File: src/rtl/serial_adder_pkg.sv
// Shared definitions for the bit-serial adder: FSM state encoding and default width.
package serial_adder_pkg;

   localparam int unsigned DEFAULT_WIDTH = 8;

   typedef enum logic [1:0] {
      IDLE  = 2'd0,
      SHIFT = 2'd1,
      DONE  = 2'd2
   } state_e;

endpackage

File: src/rtl/fa_bit.sv
// Combinational one-bit full adder; the single arithmetic cell of the serial datapath.
module fa_bit (
   input  logic x,
   input  logic y,
   input  logic ci,
   output logic s,
   output logic co
);

   assign s  = x ^ y ^ ci;
   assign co = (x & y) | (x & ci) | (y & ci);

endmodule

File: src/rtl/serial_adder.sv
// Bit-serial adder: one full-adder cell plus carry flop, LSB-first over WIDTH cycles.
// Define SERIAL_ADDER_SUB_EN to add a 'sub' input selecting (a - b) mod 2^WIDTH.
module serial_adder
   import serial_adder_pkg::*;
#(
   parameter int unsigned WIDTH = DEFAULT_WIDTH
) (
   input  logic             clk,
   input  logic             rst,
   input  logic             start,
`ifdef SERIAL_ADDER_SUB_EN
   input  logic             sub,
`endif
   input  logic [WIDTH-1:0] a,
   input  logic [WIDTH-1:0] b,
   output logic             busy,
   output logic             done,
   output logic [WIDTH-1:0] sum,
   output logic             cout
);

   localparam int unsigned CNT_W = $clog2(WIDTH) + 1;

   state_e             state_q, state_d;
   logic [WIDTH-1:0]   sa_q, sb_q, res_q, sum_q;
   logic [CNT_W-1:0]   cnt_q;
   logic               carry_q, cout_q;
   logic               fa_s, fa_co;
   logic               last_bit;
   logic [WIDTH-1:0]   sb_load;
   logic               carry_load;

   fa_bit u_fa_bit (
      .x  (sa_q[0]),
      .y  (sb_q[0]),
      .ci (carry_q),
      .s  (fa_s),
      .co (fa_co)
   );

   assign last_bit = (cnt_q == CNT_W'(WIDTH - 1));

   // Subtraction is a + ~b + 1: invert B and preset the carry.
   always_comb begin
`ifdef SERIAL_ADDER_SUB_EN
      sb_load    = sub ? ~b : b;
      carry_load = sub;
`else
      sb_load    = b;
      carry_load = 1'b0;
`endif
   end

   always_ff @(posedge clk or posedge rst) begin
      if (rst) begin
         state_q <= IDLE;
      end else begin
         state_q <= state_d;
      end
   end

   always_comb begin
      state_d = state_q;
      case (state_q)
         IDLE:    if (start) state_d = SHIFT;
         SHIFT:   if (last_bit) state_d = DONE;
         DONE:    state_d = IDLE;
         default: state_d = IDLE;
      endcase
   end

   always_comb begin
      busy = (state_q != IDLE);
      done = (state_q == DONE);
   end

   always_ff @(posedge clk or posedge rst) begin
      if (rst) begin
         sa_q    <= '0;
         sb_q    <= '0;
         res_q   <= '0;
         sum_q   <= '0;
         cnt_q   <= '0;
         carry_q <= 1'b0;
         cout_q  <= 1'b0;
      end else begin
         case (state_q)
            IDLE: begin
               if (start) begin
                  sa_q    <= a;
                  sb_q    <= sb_load;
                  carry_q <= carry_load;
                  cnt_q   <= '0;
               end
            end
            SHIFT: begin
               sa_q    <= sa_q >> 1;
               sb_q    <= sb_q >> 1;
               carry_q <= fa_co;
               res_q   <= {fa_s, res_q[WIDTH-1:1]};
               cnt_q   <= cnt_q + CNT_W'(1);
               // Publish only the completed result; partial sums stay internal.
               if (last_bit) begin
                  sum_q  <= {fa_s, res_q[WIDTH-1:1]};
                  cout_q <= fa_co;
               end
            end
            default: ;
         endcase
      end
   end

   assign sum  = sum_q;
   assign cout = cout_q;

endmodule
File: config.mk
export PLATFORM = ihp-sg13g2
export DESIGN_NAME = serial_adder
export DESIGN_NICKNAME = d
export VERILOG_FILES = /design/src/rtl/serial_adder_pkg.sv /design/src/rtl/fa_bit.sv /design/src/rtl/serial_adder.sv
export SDC_FILE = /design/constraint.sdc
export NUM_CORES = 1
export LEC_CHECK = 0
export BUFFER_PORTS_ARGS = -buffer_cell sg13g2_buf_2
export CAP_MARGIN = 20
export CORE_UTILIZATION = 50
export CTS_CLUSTER_SIZE = 4
export DETAILED_ROUTE_END_ITERATION = 6
export HOLD_SLACK_MARGIN = 0.15
export PLACE_DENSITY = 0.74
export SLEW_MARGIN = 20
export SYNTH_ARGS = -nofsm -noshare
export SYNTH_HDL_FRONTEND = slang
export SYNTH_SLANG_ARGS = --single-unit
File: constraint.sdc
create_clock -name clk -period 1.52 [get_ports clk]
set_clock_uncertainty 0.15 [all_clocks]
set_input_delay 0.152 -clock clk [delete_from_list [all_inputs] [get_ports clk]]
set_output_delay 0.152 -clock clk [all_outputs]
set_load 0.03 [all_outputs]
==> results.ini, run 1 <==
[synthesis]
ys.flop_type = dfrbpq_1
muxShareOfSynthArea = 0.100
synth_xor_area_frac = 0.00888
ys_ff_latch = 39
synth-compound-area-share = 0.162
synthCells = 164
yosysSeqAreaShare = 0.584
yosysMostFrequentCell = dfrbpq_1
syn_nets = 183
synth_top_area_cell = dfrbpq_1
yosys-top-cells-area = dfrbpq_1 58%, o21ai_1 9.7%, mux2_1 9.4%
synth_commonest_cells = 39 x dfrbpq_1, 35 x o21ai_1, 17 x mux2_1
syn_avg_cell_area_um2 = 19.9
synthSimpleGateAreaFrac = 0.0971
ys.warnings.count = 1
synth_top_area_share = 0.584
post_synth_num_cell_types = 22
synth_comb_area_leader = compound AO/OA/AOI/OAI gates
netlist_area_mm2 = 0.00327

[run]
cap_violations = 0

[drt]
vias = 1458
drt_iter0_markers = 77
drc = 0
drt-total-wl_um = 5490
drt-metal2-wl_um = 3030
route.metal3.wl_um = 2310
ant_nets = 0
wl_per_cell_um = 23.5
first_pass_iters = 5
wl_metal4_um = 145
avgViaCountPerCell = 6.23

[sta]
max_freq_mhz = 693
fanout_violations = 0
finalCriticalPeriod_ps = 1440
worst_pin_slew_ps = 242
fin_setup_tns_ps = 0
min_period_over_period = 0.949
setup_viol = 0
finalWorstSetupSlack_ps = 76.8
relSlewSlack = 0.903
final_max_slew_viol_count = 0
rsz0062_at_grt = no
hold_viol_final = 0

[die]
die_w_um = 116
initial_utilization = 0.514
io_pins = 30
rows = 21
die_area_mm2 = 0.0134
die_y_um = 116
nWellTaps = 0
core_mm2 = 0.00636

[clock_network]
cts-root-buf = buf_4
cts_tree = built
postCtsSetupRepairBufs = 0
clk_latency_ps = 220
clock_path_buffers = 2
cts_max_level = 3
clock_sinks = 39
cts_buffers = 9
clk_pin_slew_worst_paths_ps = 40

[outcome]
outcome = completed

[pwr]
power.leakage_nw = 174
ir_worst_vdd_uv = 3320
powerDensity_mw_per_mm2 = 911

[layout]
area_growth_pct = 24.1
drive_gt1_frac = 0.188
nets = 254
multi_input_area_mm2 = 0.00121
register_area_mm2 = 0.00191
fill_cells = 310
diodes = 0

[setup_path]
crit_path_end_kind = flip-flop
worstSetupPathType = flip-flop to flip-flop
arrival_ps = 1400
start_kind = flip-flop
cp_data_required_time_ps = 1480
crit_fanout = 8

[placed_design]
gp_congestion = 0.495
preCtsSetupSlack_ps = 206
dpl.hpwl_um = 4050
io_buffers = 29

[worst_hold_path]
hold_class = flip-flop to flip-flop

[global_route]
first_global_vias = 1518
grt-ovfl-total = 0
grt_max_degree = 9
grt_pass1_wl_um = 9240
antenna_found_initial = 0
grt_use_total = 0.0611

-- worst max-delay path: stages, from the launching register on --
cell and delay, ps:
dfrbpq_1 220, buf_2 140, buf_1 130, nor2b_1 140, nand3_1 110, dlygate4sd3_1 400, nand2_1 40
-- area by class of cell --
class / instances / share of cell area
multi-input combinational: 109 / 0.297
sequential: 39 / 0.471
inverter: 4 / 0.00671
clock buffer: 9 / 0.0322
clock inverter: 1 / 0.00134
timing repair buffer: 72 / 0.192
-- where the power goes --
| group | switching, W | internal [W] | total, W |
|---|---|---|---|
| Clock | 0.000215 | 0.000218 | 0.000434 |
| Sequential | 0.000201 | 0.00199 | 0.00219 |
| Combinational | 0.000519 | 0.000555 | 0.00107 |
-- metrics by stage --
step / hold slack (ps) / total power, W / std cells / cell area, um2 / utilization
final: 151 / 0.00370 / 234 / 4060 / 0.638
after global routing: 168 / 0.00390 / 234 / 4060 / 0.638
after CTS: 153 / 0.00372 / 234 / 4060 / 0.638
after detailed placement: 136 / 0.00321 / 202 / 3560 / 0.560
after global placement: 134 / 0.00317 / 202 / 3560 / 0.560
after floorplan: 109 / 0.00296 / 164 / 3270 / -
-- placed cells by master, fill, tap and decap left out --
master and n:
buf_2 31, nor3_1 1, inv_4 1, nand3_1 3, nor2_2 1, a21oi_1 3, inv_1 4, nor4_2 1
buf_4 9, xnor2_1 2, o21ai_1 35, a21o_1 1, a22oi_1 16, buf_1 19, or2_1 3, mux2_1 17
nand2_1 3, nor2_1 4, dfrbpq_1 39, nand3b_1 2, nor2b_1 16, dlygate4sd3_1 22, mux2_2 1
-- state kept, by name, summed over array words and instances (netlist names) --
name,count
sum,8
state_q,2
sa_q,8
cout,1
cnt_q,4
carry_q,1
sb_q,8
res_q,7
-- per-layer routing --
| metal | up-vias | global-route usage | share of wire |
|---|---|---|---|
| Metal1 | 758 | - | - |
| Metal2 | 665 | 0.167 | 0.55 |
| Metal3 | 35 | 0.0880 | 0.42 |
| Metal4 | 0 | 0 | 0.026 |
| Metal5 | - | 0 | 0 |
-- path summary, 6_finish.rpt --
kind	from	to	slack [ps]	depth (start not counted)
worst max register to register	state_q[1]	sb_q[7]	80	6
worst min-delay path	sb_q[2]	sb_q[2]	150	2
max in group asynchronous	rst	res_q[5]	390	5
min in group asynchronous	rst	sa_q[0]	470	3
worst min register to register	sb_q[2]	sb_q[2]	150	2
worst max-delay path	state_q[1]	sb_q[7]	80	6
-- repair_timing --
| item | 4_1_cts | 5_1_grt |
|---|---|---|
| hold buffers | 22 | 0 |
| hold endpoints to repair | 18 | 0 |
| resized for setup | 0 | 1 |
| endpoints found under the setup margin | 0 | 1 |
-- cell families after synthesis --
kind of cell | after synthesis
AO/OA/AOI/OAI | 55
flip-flops | 39
AND/OR/NAND/NOR | 34
multiplexers | 18
buffers and inverters | 16
XOR/XNOR | 2
Note: power is estimated with default switching activity, not from simulation.
==> inputs of run 2 (changes only) <==
Settings changed: ABC_AREA from default to 1.
==> run 2 against run 1 <==
Flip-flop and latch count unchanged. Setup slack improved by 28 ps. Synthesized cell count increased by 14%. Sequential power about the same. Final area increased by 0.27%. First-iteration DRC count decreased by 70%. Core utilization increased by 4.6 points. Wire length decreased by 8.7%. Largest power group unchanged. Clock power decreased by 0.9%. Synthesized area decreased by 4.4%. Largest cell class unchanged. Clock-buffer cell count unchanged.
==> results.ini, run 2 <==
[sta]
final_max_slew_viol_count = 0  ; unchanged
fin_setup_tns_ps = 0  ; unchanged
setup_viol = 0  ; unchanged
finalCriticalPeriod_ps = 1420  ; -27.5 ps
fanout_violations = 0  ; unchanged
min_period_over_period = 0.931  ; -0.0181
max_freq_mhz = 706  ; +1.9%
rsz0062_at_grt = no
relSlewSlack = 0.911  ; +0.00789
worst_pin_slew_ps = 222  ; -19.8 ps
finalWorstSetupSlack_ps = 104  ; +27.5 ps
hold_viol_final = 0  ; unchanged

[global_route]
antenna_found_initial = 0  ; unchanged
grt_pass1_wl_um = 8630  ; -6.7%
grt_use_total = 0.0594  ; -0.00162
first_global_vias = 1480  ; -2.5%
grt_max_degree = 9  ; unchanged
grt-ovfl-total = 0  ; unchanged

[clock_network]
clk_pin_slew_worst_paths_ps = 40  ; about the same
cts_max_level = 3  ; unchanged
clock_path_buffers = 2  ; unchanged
clock_sinks = 39  ; unchanged
clk_latency_ps = 220  ; about the same
cts-root-buf = buf_4
cts_tree = built
cts_buffers = 9  ; unchanged

[setup_path]
crit_fanout = 7  ; -1
path_cells = nand3_1, nor3_2, buf_1, nand2_1, nand2_1, dlygate4sd3_1
reg2reg_depth = 6  ; unchanged
start_kind = flip-flop
arrival_ps = 1360  ; -40 ps
cp_data_required_time_ps = 1470  ; about the same
worstSetupPathType = flip-flop to flip-flop
cpMaxStageDelayCell = dlygate4sd3_1
critPathMaxStageDelay_ps = 360  ; -40 ps
crit_path_frequent_cell = nand2_1
crit_path_end_kind = flip-flop

[pwr]
p_sw_frac = 0.256  ; +0.00293
power.internal_w = 0.00277  ; +0.23%
seqPwrFrac = 0.587  ; -0.005
p_comb_frac = 0.297  ; +0.007
clockPowerShare = 0.116  ; about the same
powerDensity_mw_per_mm2 = 914  ; +0.36%
ir_worst_vdd_uv = 6330  ; +91%
p_sw_w = 0.000952  ; +1.8%
power.leakage_nw = 146  ; -16%

[synthesis]
ys.warnings.count = 1  ; unchanged
yosysMostFrequentCell = nand2_1
synth_top_area_cell = dfrbpq_1
netlist_area_mm2 = 0.00312  ; -4.4%
ys_ff_latch = 39  ; unchanged
syn_nets = 206  ; +13%
synthCells = 187  ; +14%
synth_top_area_share = 0.611  ; +0.0270
syn_avg_cell_area_um2 = 16.7  ; -16%
ys.flop_type = dfrbpq_1
yosys-top-cells-area = dfrbpq_1 61%, nand2_1 16%, a21oi_1 6.4%
yosysSeqAreaShare = 0.611  ; +0.0270
synth_commonest_cells = 67 x nand2_1, 39 x dfrbpq_1, 22 x a21oi_1
post_synth_num_cell_types = 17  ; -23%

[layout]
stdcell_count = 265  ; +13%
drive_gt1_frac = 0.170  ; -0.0182
nets = 285  ; +12%
layout_commonest_cell = nand2_1
mostFrequentLayoutCells = 67 x nand2_1, 39 x dfrbpq_1, 31 x buf_2
fill_cells = 285  ; -8.1%
diodes = 0  ; unchanged
area_growth_pct = 30.3

[run]
cap_violations = 0  ; unchanged

[drt]
drt_iter0_markers = 23  ; -70%
drt-total-wl_um = 5010  ; -8.7%
first_pass_iters = 4  ; -1
drc = 0  ; unchanged
wl_per_cell_um = 18.9  ; -19%
vias = 1422  ; -2.5%
avgViaCountPerCell = 5.37  ; -14%
ant_nets = 0  ; unchanged

[die]
rows = 20  ; -4.8%
die_w_um = 114  ; -1.6%
nWellTaps = 0  ; unchanged
io_pins = 30  ; unchanged
die_area_mm2 = 0.0130  ; -3.1%
initial_utilization = 0.525  ; +0.0112
die_y_um = 114  ; -1.6%
core_mm2 = 0.00595  ; -6.5%

[outcome]
outcome = completed

[worst_hold_path]
hold_depth = 2  ; unchanged
hold_class = flip-flop to flip-flop

[placed_design]
gp_congestion = 0.476  ; -3.9%
preCtsSetupSlack_ps = 326  ; +120 ps
dp.cells = 225  ; +11%
io_buffers = 29  ; unchanged
dpl.hpwl_um = 3530  ; -13%

run 2: changes by cell type after synthesis, moves of 8 or more:
cell	previous run	this run
mux2_1	17	4
o21ai_1	35	8
inv_1	3	11
a21oi_1	3	22
nor2b_1	16	1
nand2_1	3	67
nor2_1	4	14
a22oi_1	16	0
run 2: stage by stage:
step / power (W) / util / instance area, um2 / hold WS (ps)
floorplan: 0.00287 / - / 3120 / 101
global placement: 0.00312 / 0.578 / 3440 / 124
detailed placement: 0.00314 / 0.578 / 3440 / 128
CTS: 0.00374 / 0.684 / 4070 / 151
global route: 0.00396 / 0.684 / 4070 / 169
finish: 0.00372 / 0.684 / 4070 / 148
run 2: path summary, 6_finish.rpt:
check | start | to | slack [ps]
setup / recovery | cnt_q[0] | sum[5] | 100
hold / removal | res_q[1] | sum[0] | 150
setup reg to reg | cnt_q[0] | sum[5] | 100
hold reg to reg | res_q[1] | sum[0] | 150
max in group asynchronous | rst | sa_q[5] | 360
min in group asynchronous | rst | res_q[2] | 510
run 2: layer usage:
| layer | vias to the layer above | routed length (um) | GRT usage |
|---|---|---|---|
| Metal1 | 795 | - | - |
| Metal2 | 613 | 2790 | 0.154 |
| Metal3 | 14 | 2120 | 0.0910 |
| Metal4 | 0 | 103 | 0 |
| Metal5 | - | 0 | 0 |
run 2: layout make-up:
cell class | instances | area [um2] | share of cell area
Sequential cell | 39 | 1910 | 0.469
Multi-Input combinational cell | 130 | 1090 | 0.267
Timing Repair Buffer | 74 | 865 | 0.213
Clock buffer | 9 | 131 | 0.0321
Inverter | 12 | 70.8 | 0.0174
Clock inverter | 1 | 5.44 | 0.00134
run 2: critical path: cells and delay by family (launching register included):
kind / cells / cell delay, ps
flip-flops: 1 / 220
buffers and inverters: 2 / 540
AND/OR/NAND/NOR: 4 / 390
run 2: cell families (layout without fill, tap and decap cells):
logic type,after synthesis,after routing,synth area share
xor gates and xnor gates,1,1,0.00465
DFF,39,39,0.611
AOI/OAI and AO/OA,30,30,0.0871
buffers and inverters,18,96,0.0407
and+or+nand+nor,95,95,0.233
muxes,4,4,0.0232
run 2: power by group through the flow:
stage | registers, W | clock network (W) | logic [W]
6_report | 0.00219 | 0.000430 | 0.00110
5_1_grt | 0.00223 | 0.000480 | 0.00126
4_1_cts | 0.00219 | 0.000446 | 0.00111
3_5_place_dp | 0.00221 | 0 | 0.000937
3_3_place_gp | 0.00220 | 0 | 0.000917
2_1_floorplan | 0.00226 | 0 | 0.000615
run 2: repair_timing:
action	CTS	global route
endpoints found under the setup margin	0	1
resized for setup	0	1
endpoints found under the hold margin	32	0
hold buffers	30	0
setup buffers	0	0
==> inputs of run 3 (changes only) <==
Settings changed: REMOVE_ABC_BUFFERS from default to 1.
==> run 3 against run 2 <==
Non-clock buffer count is 5 higher. Core utilization is 0.67 points higher. Critical path depth is 1 higher. Die area stayed put. First-iteration DRC count is 130% higher. Register-to-register slack worse by 40 ps. Critical path type is now input port to flip-flop. Critical endpoint is now sa_q[7].
==> results.ini, run 3 (synthesis gave the netlist of run 2 again) <==
[die]
nWellTaps = 0  ; unchanged
rows = 20  ; unchanged
die_y_um = 114  ; unchanged
die_area_mm2 = 0.0130  ; unchanged
die_w_um = 114  ; unchanged
core_mm2 = 0.00595  ; unchanged
io_pins = 30  ; unchanged
initial_utilization = 0.525  ; unchanged

[sta]
final_max_slew_viol_count = 0  ; unchanged
finalCriticalPeriod_ps = 1500  ; +87.4 ps
fin_setup_tns_ps = 0  ; unchanged
finalWorstSetupSlack_ps = 16.9  ; -87.4 ps
setup_viol = 0  ; unchanged
hold_viol_final = 0  ; unchanged
relSlewSlack = 0.909  ; -0.00210
worst_pin_slew_ps = 228  ; +5.26 ps
max_freq_mhz = 665  ; -5.8%
min_period_over_period = 0.989  ; +0.0575
fanout_violations = 0  ; unchanged

[layout]
mostFrequentLayoutCells = 67 x nand2_1, 39 x dfrbpq_1, 32 x buf_2
fin_area_mm2 = 0.00411  ; +0.98%
layout_commonest_cell = nand2_1
fin_util = 0.691  ; +0.00671
fill_cells = 285  ; unchanged
nets = 290  ; +1.8%
drive_gt1_frac = 0.178  ; +0.00797
area_growth_pct = 31.5
diodes = 0  ; unchanged

[clock_network]
cts_tree = built
clk_pin_slew_worst_paths_ps = 40  ; about the same
cts-root-buf = buf_4
clk_latency_ps = 220  ; about the same
clock_sinks = 39  ; unchanged
cts_buffers = 9  ; unchanged
cts_max_level = 3  ; unchanged
clock_path_buffers = 2  ; unchanged

[drt]
drt-metal2-wl_um = 3160  ; +13%
first_pass_iters = 4  ; unchanged
vias = 1455  ; +2.3%
avgViaCountPerCell = 5.39  ; +0.43%
wl_per_cell_um = 20.6  ; +8.9%
ant_nets = 0  ; unchanged
drt-total-wl_um = 5560  ; +11%
wl_metal4_um = 105  ; +1.9%
route.metal3.wl_um = 2300  ; +8.6%
drc = 0  ; unchanged
drt_iter0_markers = 52  ; +130%

[worst_hold_path]
hold_class = flip-flop to flip-flop
hold_path.startpoint = sum[7]
hold_depth = 2  ; unchanged
hold_end = sum[7]

[setup_path]
crit_fanout = 8  ; +1
reg2reg_depth = 6  ; unchanged
r2r-end = sum[5]
rrSetupSlack_ps = 60  ; -40 ps
crit_path_end_kind = flip-flop
cp_data_required_time_ps = 1470  ; about the same
start_kind = input port
arrival_ps = 1460  ; +100 ps
r2r-start = cnt_q[0]
worstSetupPathType = input port to flip-flop

[placed_design]
dpl.hpwl_um = 3710  ; +5.2%
preCtsSetupSlack_ps = 342  ; +16.6 ps
io_buffers = 29  ; unchanged
post_dp_cell_area_mm2 = 0.00346  ; +0.42%
gp_congestion = 0.482  ; +1.3%

[global_route]
grt-ovfl-total = 0  ; unchanged
grt_use_total = 0.0623  ; +0.00282
first_global_vias = 1490  ; +0.68%
grt_max_degree = 9  ; unchanged
antenna_found_initial = 0  ; unchanged
grt_pass1_wl_um = 8770  ; +1.7%

[pwr]
powerDensity_mw_per_mm2 = 920  ; +0.61%
ir_worst_vdd_uv = 8910  ; +41%
p_total_w = 0.00378  ; +1.6%
power.leakage_nw = 145  ; -1.2%

[outcome]
outcome = completed

[run]
cap_violations = 0  ; unchanged

## run 3: cell count changes in the layout (fill, tap and decap cells not counted)
cell           delta
buf_2             +1
dlygate4sd3_1     -1
nor2_2            +1
buf_4             +1
buf_1             +4
nor2_1            -1
## run 3: through the flow
step | instances | hold slack [ps]
global route | 270 | 170
detailed placement | 226 | 127
floorplan | 181 | 101
finish | 270 | 150
global placement | 226 | 124
CTS | 265 | 152
## run 3: worst max-delay path by stage
stage / startpoint / to / slack [ps] / cells past startpoint
after detailed placement: state_q[0] / sb_q[6] / 340 / 6
after global placement: state_q[0] / sb_q[6] / 370 / 6
after floorplan: state_q[0] / cnt_q[1] / 130 / 4
after global routing: cnt_q[0] / sum[5] / -20 / 7
final: start / sa_q[7] / 20 / 7
after CTS: start / sa_q[7] / 8 / 7
## run 3: critical path, cell delays in order
cell	delay (ps)
dlygate4sd3_1	360
buf_2	90
o21ai_1	180
buf_2	180
nand2_1	80
o21ai_1	40
dlygate4sd3_1	380
## run 3: report_power, final
group          internal (W)  switching [W]  total [W]
clock network      0.000219       0.000219   0.000438
registers           0.00202       0.000176    0.00220
logic              0.000549       0.000594    0.00114
## run 3: final cells by class
cell class | instances | area, um2 | share of cell area
Clock inverter | 1 | 5.44 | 0.00132
Multi-Input combinational cell | 130 | 1090 | 0.265
Sequential cell | 39 | 1910 | 0.465
Inverter | 12 | 70.8 | 0.0172
Clock buffer | 9 | 131 | 0.0318
Timing Repair Buffer | 79 | 902 | 0.219
## run 3: timing repair
item	in CTS	in global routing
resized for setup	0	3
setup buffers	0	5
endpoints found under the setup margin	0	3
hold buffers	29	0
endpoints found under the hold margin	27	0
## run 3: routing by layer
layer   part of all wire  GRT usage
Metal4             0.019          0
Metal2              0.57      0.162
Metal3              0.41     0.0950
Metal5                 0          0
